<file path="config.mk">
export PLATFORM = asap7
export DESIGN_NAME = z_pc
export DESIGN_NICKNAME = d
export VERILOG_FILES = /design/src/rtl/z_pc.sv
export SDC_FILE = /design/constraint.sdc
export NUM_CORES = 1
export LEC_CHECK = 0
export BUFFER_PORTS_ARGS = -buffer_cell BUFx2_ASAP7_75t_R
export CAP_MARGIN = 5
export CORE_MARGIN = 1
export CORE_UTILIZATION = 29
export CORNER = BC
export DETAILED_ROUTE_END_ITERATION = 12
export HOLD_SLACK_MARGIN = 6.0
export SYNTH_ARGS = -nofsm -noshare
export SYNTH_HDL_FRONTEND = slang
export SYNTH_SLANG_ARGS = --single-unit
</file>
<file path="constraint.sdc">
# times in ps, capacitances in fF
create_clock -name clk -period 1360 [get_ports clk]
set_clock_uncertainty 15 [all_clocks]
set_input_delay 272 -clock clk [delete_from_list [all_inputs] [get_ports clk]]
set_output_delay 272 -clock clk [all_outputs]
set_load 2 [all_outputs]
</file>
<file path="src/rtl/z_pc.sv">
// Next-PC unit: combinational next_pc (jump / branch / sequential) plus a registered copy pc_q.
// Optional macro Z_PC_BNE_EN adds bne decode (opcode 6'b000101 branches on ~zero).
module z_pc #(
   parameter logic [31:0] RESET_VECTOR = 32'h0000_0000,
   parameter int unsigned PC_STEP      = 4
) (
   input  logic        clk,
   input  logic        rst,
   input  logic [31:0] pc,
   input  logic [31:0] inst,
   input  logic        jump,
   input  logic        branch,
   input  logic        zero,
   output logic [31:0] next_pc,
   output logic [31:0] pc_q
);

   localparam int unsigned PC_W     = 32;
   localparam int unsigned IMM_W    = 16;
   localparam int unsigned OPCODE_W = 6;

   logic [PC_W-1:0] pc_plus4;
   logic [PC_W-1:0] imm_ext;
   logic [PC_W-1:0] branch_target;
   logic [PC_W-1:0] jump_target;
   logic            take_branch;

   assign pc_plus4      = pc + PC_W'(PC_STEP);
   assign imm_ext       = {{(PC_W-IMM_W){inst[IMM_W-1]}}, inst[IMM_W-1:0]};
   assign branch_target = pc_plus4 + (imm_ext << 2);
   assign jump_target   = {pc_plus4[31:28], inst[25:0], 2'b00};

`ifdef Z_PC_BNE_EN
   localparam logic [OPCODE_W-1:0] OPC_BNE = 6'b000101;

   // bne inverts the sense of the ALU zero flag; every other opcode branches on equal.
   always_comb begin
      take_branch = branch & zero;
      if (inst[31:26] == OPC_BNE) begin
         take_branch = branch & ~zero;
      end
   end
`else
   logic [OPCODE_W-1:0] unused_opcode;

   assign unused_opcode = inst[31:26];
   assign take_branch   = branch & zero;
`endif

   // Jump has priority over a taken branch, which has priority over sequential fetch.
   always_comb begin
      next_pc = pc_plus4;
      if (jump) begin
         next_pc = jump_target;
      end else if (take_branch) begin
         next_pc = branch_target;
      end
   end

   always_ff @(posedge clk or posedge rst) begin
      if (rst) begin
         pc_q <= RESET_VECTOR;
      end else begin
         pc_q <= next_pc;
      end
   end

endmodule

</file>
==> results of run 1 <==
## stage by stage
step	instance area [um2]	setup WS, ps	hold slack (ps)	std cells	power [mW]
3_3_place_gp	77.9	395	271	780	0.111
5_1_grt	79.1	370	224	788	0.150
3_5_place_dp	77.9	388	271	780	0.112
6_report	79.1	382	225	788	0.145
2_1_floorplan	67.5	490	262	569	0.0931
4_1_cts	79.1	387	225	788	0.146
## final cells by class
type,instances,area (um2)
Tap cell,110,3.21
Timing Repair Buffer,126,9.19
Multi-Input combinational cell,416,49.2
Tie cell,32,1.40
Inverter,64,2.80
Sequential cell,32,12.1
Clock buffer,8,1.15
Fill cell,1188,145
## cells in the mapped netlist (6+ instances only)
cell,instances
INVx1,64
XNOR2x2,50
AO21x1,35
AND2x2,34
AND3x1,34
NAND2x1,34
DFFASRHQNx1,32
XOR2x2,26
OA21x2,25
BUFx2,21
OR3x1,16
NOR2x1,14
AOI21x1,12
OA211x2,12
MAJx2,11
OAI21x1,11
AND4x1,10
OR5x1,9
AND4x2,8
OR2x2,8
AND5x1,7
AOI22x1,7
AO22x1,6
OR4x1,6
## worst max-delay path: cells and delay by family
| family | cells | cell delay [ps] |
|---|---|---|
| buffers and inverters | 3 | 141 |
| AND/OR/NAND/NOR | 5 | 138 |
| AO/OA/AOI/OAI | 5 | 115 |
## layer usage
layer  global-route usage  wire [um]  share of wire
M2                  0.162        729           0.44
M6                      0          0              0
M7                      0          0              0
M5                 0.0297         98          0.059
M3                  0.119        722           0.43
M4                 0.0161        111          0.067
## cells by family after synthesis
group | count (synthesis) | share of synthesized area
other | 1 | 0.000661
AND/OR/NAND/NOR | 190 | 0.284
buffers and inverters | 89 | 0.0721
adder cells (fa/ha/maj) | 13 | 0.0280
XOR/XNOR | 76 | 0.184
AO/OA/AOI/OAI | 137 | 0.247
flip-flops | 32 | 0.183
## power breakdown
part	total, mW	switching (mW)	leakage, nW	internal [mW]
Sequential	0.0338	0.000975	3.79	0.0329
Combinational	0.0768	0.0395	42.4	0.0373
Clock	0.0341	0.0122	0.989	0.0219
Total	0.145	0.0527	47.2	0.0920
## worst max-delay path by stage
stage / slack [ps] / to / start
floorplan: 490 / next_pc[25] / pc[9]
global placement: 395 / next_pc[25] / inst[15]
detailed placement: 388 / next_pc[25] / inst[15]
CTS: 387 / next_pc[25] / inst[15]
global route: 370 / next_pc[25] / inst[15]
finish: 382 / next_pc[25] / inst[15]
==> impl_metrics.ini, run 1 <==
[status]
status = finished clean

[clock_tree]
cts_hold_buf = 0
cts_setup_buffers = 0
cts_buffers = 5
cts_tree = built
cts_buffer_depth = 2
h-tree-depth = 2
clk_pin_slew_ps = 17
cts_sinks = 32
ctsResizeCount = 0
root_buffer = BUFx4

[power]
power_leakage_nw = 47.2
power_density_nw_per_um2 = 1830
ir_worst_vdd_mv = 0.570

[worst_setup_path]
path_class = input pin to primary output
endpoint_kind = primary output
path_cells = BUFx2 -> INVx1 -> OR2x2 -> AO32x1 -> OA211x2 -> OR5x1 -> AO21x1 -> AO21x2 -> NAND3x2 -> NOR3x2 -> OR4x1 -> OA211x2 -> BUFx2
crit_slowest_cell = INVx1
arrival_ps = 691
required_ps = 1073
start_kind = input pin
path_max_fanout = 40
cp_slowest_stage_delay_ps = 75

[worst_hold_path]
holdPathStages = 2
min_path_type = input pin to register
holdPathEnd = pc_q[0]
hp-start = pc[0]

[die]
coreArea_um2 = 224
dieArea_um2 = 293
num_rows = 55
die_h_um = 17.1
fp.dieW_um = 17.1
ios = 133
initial_core_util = 0.296

[detailed_routing]
vias_per_cell = 6.88
first_pass_iters = 4
wire_per_inst_um = 2.11
drcViolationCount = 0
vias = 5423
postRouteAntennaNets = 0
drt_first_iter_violations = 130
wl_mm = 1.66

[synthesis]
synthDistinctLibCells = 46
avgSynthCellArea_um2 = 0.123
yosysTopAreaCell = DFFASRHQNx1
synthCells = 538
synthArstFlopShare = 1.00
netlist.area_leader.share = 0.183
synth_area_um2 = 66.1
ys.flop_type = DFFASRHQNx1
yosys-top-cells-area = DFFASRHQNx1 (18%), XNOR2x2 (12%), XOR2x2 (6.3%)
seq_area_frac_synth = 0.183
synth_seq_cells = 32
yosys_warnings = 1

[layout]
largest_reg_flops = 32
area_growth_pct = 19.6
diodes = 0
regMostFlops = pc_q
fin_nets = 748
final_common_cell = BUFx2
drive_above_1_share = 0.476
top_regs = pc_q (32)
final_cell_mix = BUFx2 (126), INVx1 (64), XNOR2x2 (50)
fin_util = 0.353

[grt]
grt_max_degree = 41
grt_pass1_vias = 4921
grt_pass1_wl_mm = 2.56
grt.overflow.total = 0
grt_usage = 0.0665

[sta]
grt_setup_unrepaired = no
setup-tns-final_ps = 0
hold_viol = 0
finalMaxSlewViolations = 0
worstMarginPinSlew_ps = 195
period_share = 0.719
fmax_mhz = 1020
setup_viol = 0
post-route-min-period_ps = 978
slew_headroom = 0.389

[placed_design]
dp_hpwl_mm = 1.40
port_buffers = 126
gp_congestion = 0.547

[flow_run]
maxCapViolCount = 0
Note: power is estimated with default switching activity, not from simulation.
==> run 2: changes to the inputs <==
Clock period 1360 ps to 930 ps, I/O delays scaled along.
==> run 2 against run 1 <==
- global-route usage about the same
- die area did not move
- routed wire length rose by 0.48%
- power increased by 46%
- largest power group unchanged
- cell count rose by 0.13%
- sequential share of layout area hardly changed
==> impl_metrics.ini, run 2 (synthesis results as in run 1) <==
[status]
status = finished clean

[die]
fp.dieW_um = 17.1
ios = 133
die_h_um = 17.1
initial_core_util = 0.296
dieArea_um2 = 293
coreArea_um2 = 224
num_rows = 55

[worst_setup_path]
crit_slowest_cell = INVx1
cp_slowest_stage_delay_ps = 55
required_ps = 729
path_max_fanout = 40
path_cells = BUFx2 -> INVx1 -> BUFx3 -> NAND2x1 -> AO32x1 -> OA211x2 -> OR5x1 -> AO21x1 -> AO21x2 -> NAND3x2 -> NOR3x2 -> OR4x1 -> OA211x2 -> BUFx2
critPathTopFamily = buffers and inverters
critPathBufInv = 4
path_class = input pin to primary output
arrival_ps = 569
start_kind = input pin
endpoint_kind = primary output

[clock_tree]
cts_tree = built
ctsResizeCount = 0
cts_sinks = 32
cts_buffer_depth = 2
clk_pin_slew_ps = 16
root_buffer = BUFx4
cts_setup_buffers = 0
cts_hold_buf = 0
h-tree-depth = 2
cts_buffers = 5

[placed_design]
post-place-cells = 781
dpl_cell_area_um2 = 78.0
port_buffers = 126
gp_congestion = 0.548
dpl_worst_slack_ps = 154
dp_hpwl_mm = 1.40

[layout]
final_cell_mix = BUFx2 (126), INVx1 (64), XNOR2x2 (50)
fin_cells = 789
diodes = 0
regMostFlops = pc_q
fin_util = 0.354
drive_above_1_share = 0.477
postLayoutCellArea_um2 = 79.2
final_common_cell = BUFx2
top_regs = pc_q (32)
fin_nets = 749
largest_reg_flops = 32
area_growth_pct = 19.7

[sta]
worstMarginPinSlew_ps = 195
slew_headroom = 0.389
finalMaxSlewViolations = 0
setup_viol = 0
fmax_mhz = 1300
hold_viol = 0
setup-tns-final_ps = 0
post-route-min-period_ps = 770
worst_slack_ps = 160
holdWs_ps = 141
grt_setup_unrepaired = no
period_share = 0.828

[detailed_routing]
first_pass_iters = 4
drcViolationCount = 0
postRouteAntennaNets = 0
drt_first_iter_violations = 132
vias = 5462
vias_per_cell = 6.92
wire_per_inst_um = 2.12
wl_mm = 1.67

[power]
p_clk_frac = 0.234
p_int_mw = 0.135
total_power_mw = 0.211
power_density_nw_per_um2 = 2670
p_seq_frac = 0.234
swShare = 0.363
switchingPower_mw = 0.0767
power_leakage_nw = 47.2
pwr-share-comb = 0.532
ir_worst_vdd_mv = 1.32

[flow_run]
maxCapViolCount = 0

[grt]
grt_pass1_wl_mm = 2.55
grt_usage = 0.0667
grt.overflow.total = 0
grt_pass1_vias = 4800
grt_max_degree = 41

[worst_hold_path]
min_path_type = input pin to register
run 2: cell types whose count changed in the layout (fill, tap and decap cells not counted):
| cell | before | now |
|---|---|---|
| BUFx3 | 0 | 1 |
run 2: final timing paths:
path / from / slack, ps / to / cells after the start
setup / recovery: inst[15] / 160 / next_pc[25] / 14
max in group asynchronous: rst / 693 / pc_q[29] / 2
hold / removal: pc[0] / 141 / pc_q[0] / 2
min in group asynchronous: rst / 180 / pc_q[16] / 2
run 2: area by class of cell:
| class | instances | area [um2] |
|---|---|---|
| tie | 32 | 1.40 |
| multi-input combinational | 416 | 49.2 |
| timing repair buffer | 127 | 9.27 |
| clock buffer | 8 | 1.15 |
| tap | 110 | 3.21 |
| inverter | 64 | 2.80 |
| fill | 1158 | 145 |
| sequential | 32 | 12.1 |
run 2: metal layers:
layer,part of all wire,global-route usage,wire length [um],up-vias
M2,0.44,0.169,736,2970
M6,0,0,0,0
M5,0.059,0.0289,98,0
M1,-,-,-,2138
M7,0,0,0,-
M4,0.068,0.0155,114,83
M3,0.43,0.115,720,271
run 2: power by group through the flow:
| stage | clock (mW) | sequential, mW | combinational (mW) |
|---|---|---|---|
| after CTS | 0.0507 | 0.0495 | 0.113 |
| after detailed placement | 0 | 0.0505 | 0.113 |
| final | 0.0495 | 0.0494 | 0.112 |
| after floorplan | 0 | 0.0504 | 0.0857 |
| after global placement | 0 | 0.0505 | 0.113 |
| after global routing | 0.0522 | 0.0496 | 0.118 |
==> run 3: changes to the inputs <==
Clock period 930 ps to 670 ps, I/O delays scaled along.
==> run 3 against run 2 <==
- clock power up 39%
- cell count rose by 0.25%
- largest cell class unchanged
- sequential share of layout area about the same
==> impl_metrics.ini, run 3 (synthesis results as in run 1) <==
[grt]
grt_usage = 0.0671
grt.overflow.total = 0
grt_pass1_wl_mm = 2.58
grt_pass1_vias = 4938
grt_max_degree = 40

[layout]
final_cell_mix = BUFx2 (126), INVx1 (64), XNOR2x2 (50)
area_growth_pct = 19.9
fin_nets = 751
diodes = 0
postLayoutCellArea_um2 = 79.3
final_common_cell = BUFx2
top_regs = pc_q (32)
drive_above_1_share = 0.479
fin_cells = 791
largest_reg_flops = 32
regMostFlops = pc_q
fillers = 1195

[placed_design]
dpl_worst_slack_ps = 19.9
dp_hpwl_mm = 1.41
post-place-cells = 783
dpl_cell_area_um2 = 78.2
gp_congestion = 0.546
port_buffers = 126

[die]
dieArea_um2 = 293
ios = 133
die_h_um = 17.1
num_rows = 55
coreArea_um2 = 224
initial_core_util = 0.296
fp.dieW_um = 17.1

[worst_setup_path]
path_max_fanout = 6
endpoint_kind = primary output
path_cells = BUFx2 -> XNOR2x2 -> FAx1 -> FAx1 -> INVx1 -> MAJx2 -> AOI211x1 -> AO211x2 -> AO211x2 -> AO21x2 -> NAND3x2 -> NOR3x2 -> OR4x1 -> OA211x2 -> BUFx2
critPathTopFamily = compound AO/OA/AOI/OAI gates
crit_slowest_cell = XNOR2x2
required_ps = 521
critPathBufInv = 3
arrival_ps = 503
cp_slowest_stage_delay_ps = 32
path_class = input pin to primary output
start_kind = input pin

[detailed_routing]
wl_m3_um = 720
wl_m2_um = 720
postRouteAntennaNets = 0
first_pass_iters = 4
wire_per_inst_um = 2.10
wl_mm = 1.66
drcViolationCount = 0
vias = 5358
drt_first_iter_violations = 110
routed-wl-m4_um = 115
vias_per_cell = 6.77

[sta]
finalMaxSlewViolations = 0
setup-tns-final_ps = 0
slew_headroom = 0.398
hold_viol = 0
worst_slack_ps = 17.9
post-route-min-period_ps = 652
grt_setup_unrepaired = no
setup_viol = 0
period_share = 0.973
fmax_mhz = 1530
worstMarginPinSlew_ps = 193

[worst_hold_path]
min_path_type = input pin to register

[clock_tree]
cts_buffer_depth = 2
h-tree-depth = 2
ctsResizeCount = 0
cts_setup_buffers = 0
cts_tree = built
cts_hold_buf = 0
root_buffer = BUFx4
cts_sinks = 32
clk_pin_slew_ps = 16
cts_buffers = 5

[status]
status = finished clean

[power]
power_leakage_nw = 47.4
power_density_nw_per_um2 = 3700
ir_worst_vdd_mv = 1.20

[flow_run]
maxCapViolCount = 0
[run 3: cell type report]
type	instances	area, um2	area share
multi-input combinational	416	49.2	0.620
sequential	32	12.1	0.153
timing repair buffer	129	9.45	0.119
tap	110	3.21	0.0404
inverter	64	2.80	0.0353
tie	32	1.40	0.0176
clock buffer	8	1.15	0.0145
[run 3: through the flow]
stage	hold WS, ps	total power [mW]	util
after global routing	86.4	0.305	0.355
final	88.3	0.293	0.355
after floorplan	124	0.189	-
after detailed placement	134	0.227	0.349
after global placement	133	0.226	0.349
after CTS	87.4	0.296	0.355
[run 3: final timing paths]
check	from	endpoint	slack [ps]	cells past startpoint
setup / recovery	pc[2]	next_pc[25]	18	15
hold / removal	pc[0]	pc_q[0]	88	2
max in group asynchronous	rst	pc_q[22]	486	2
min in group asynchronous	rst	pc_q[0]	128	2
[run 3: metal layers]
layer / up-vias / track usage / part of all wire
M1: 2142 / - / -
M2: 2875 / 0.164 / 0.43
M3: 251 / 0.119 / 0.43
M4: 90 / 0.0174 / 0.069
M5: 0 / 0.0294 / 0.062
M6: 0 / 0 / 0
M7: - / 0 / 0
[run 3: report_power, final]
| part | total [mW] | internal, mW | switching [mW] | leakage, nW |
|---|---|---|---|---|
| sequential | 0.0687 | 0.0667 | 0.00201 | 3.79 |
| clock | 0.0688 | 0.0445 | 0.0244 | 0.989 |
| combinational | 0.156 | 0.0756 | 0.0802 | 42.6 |
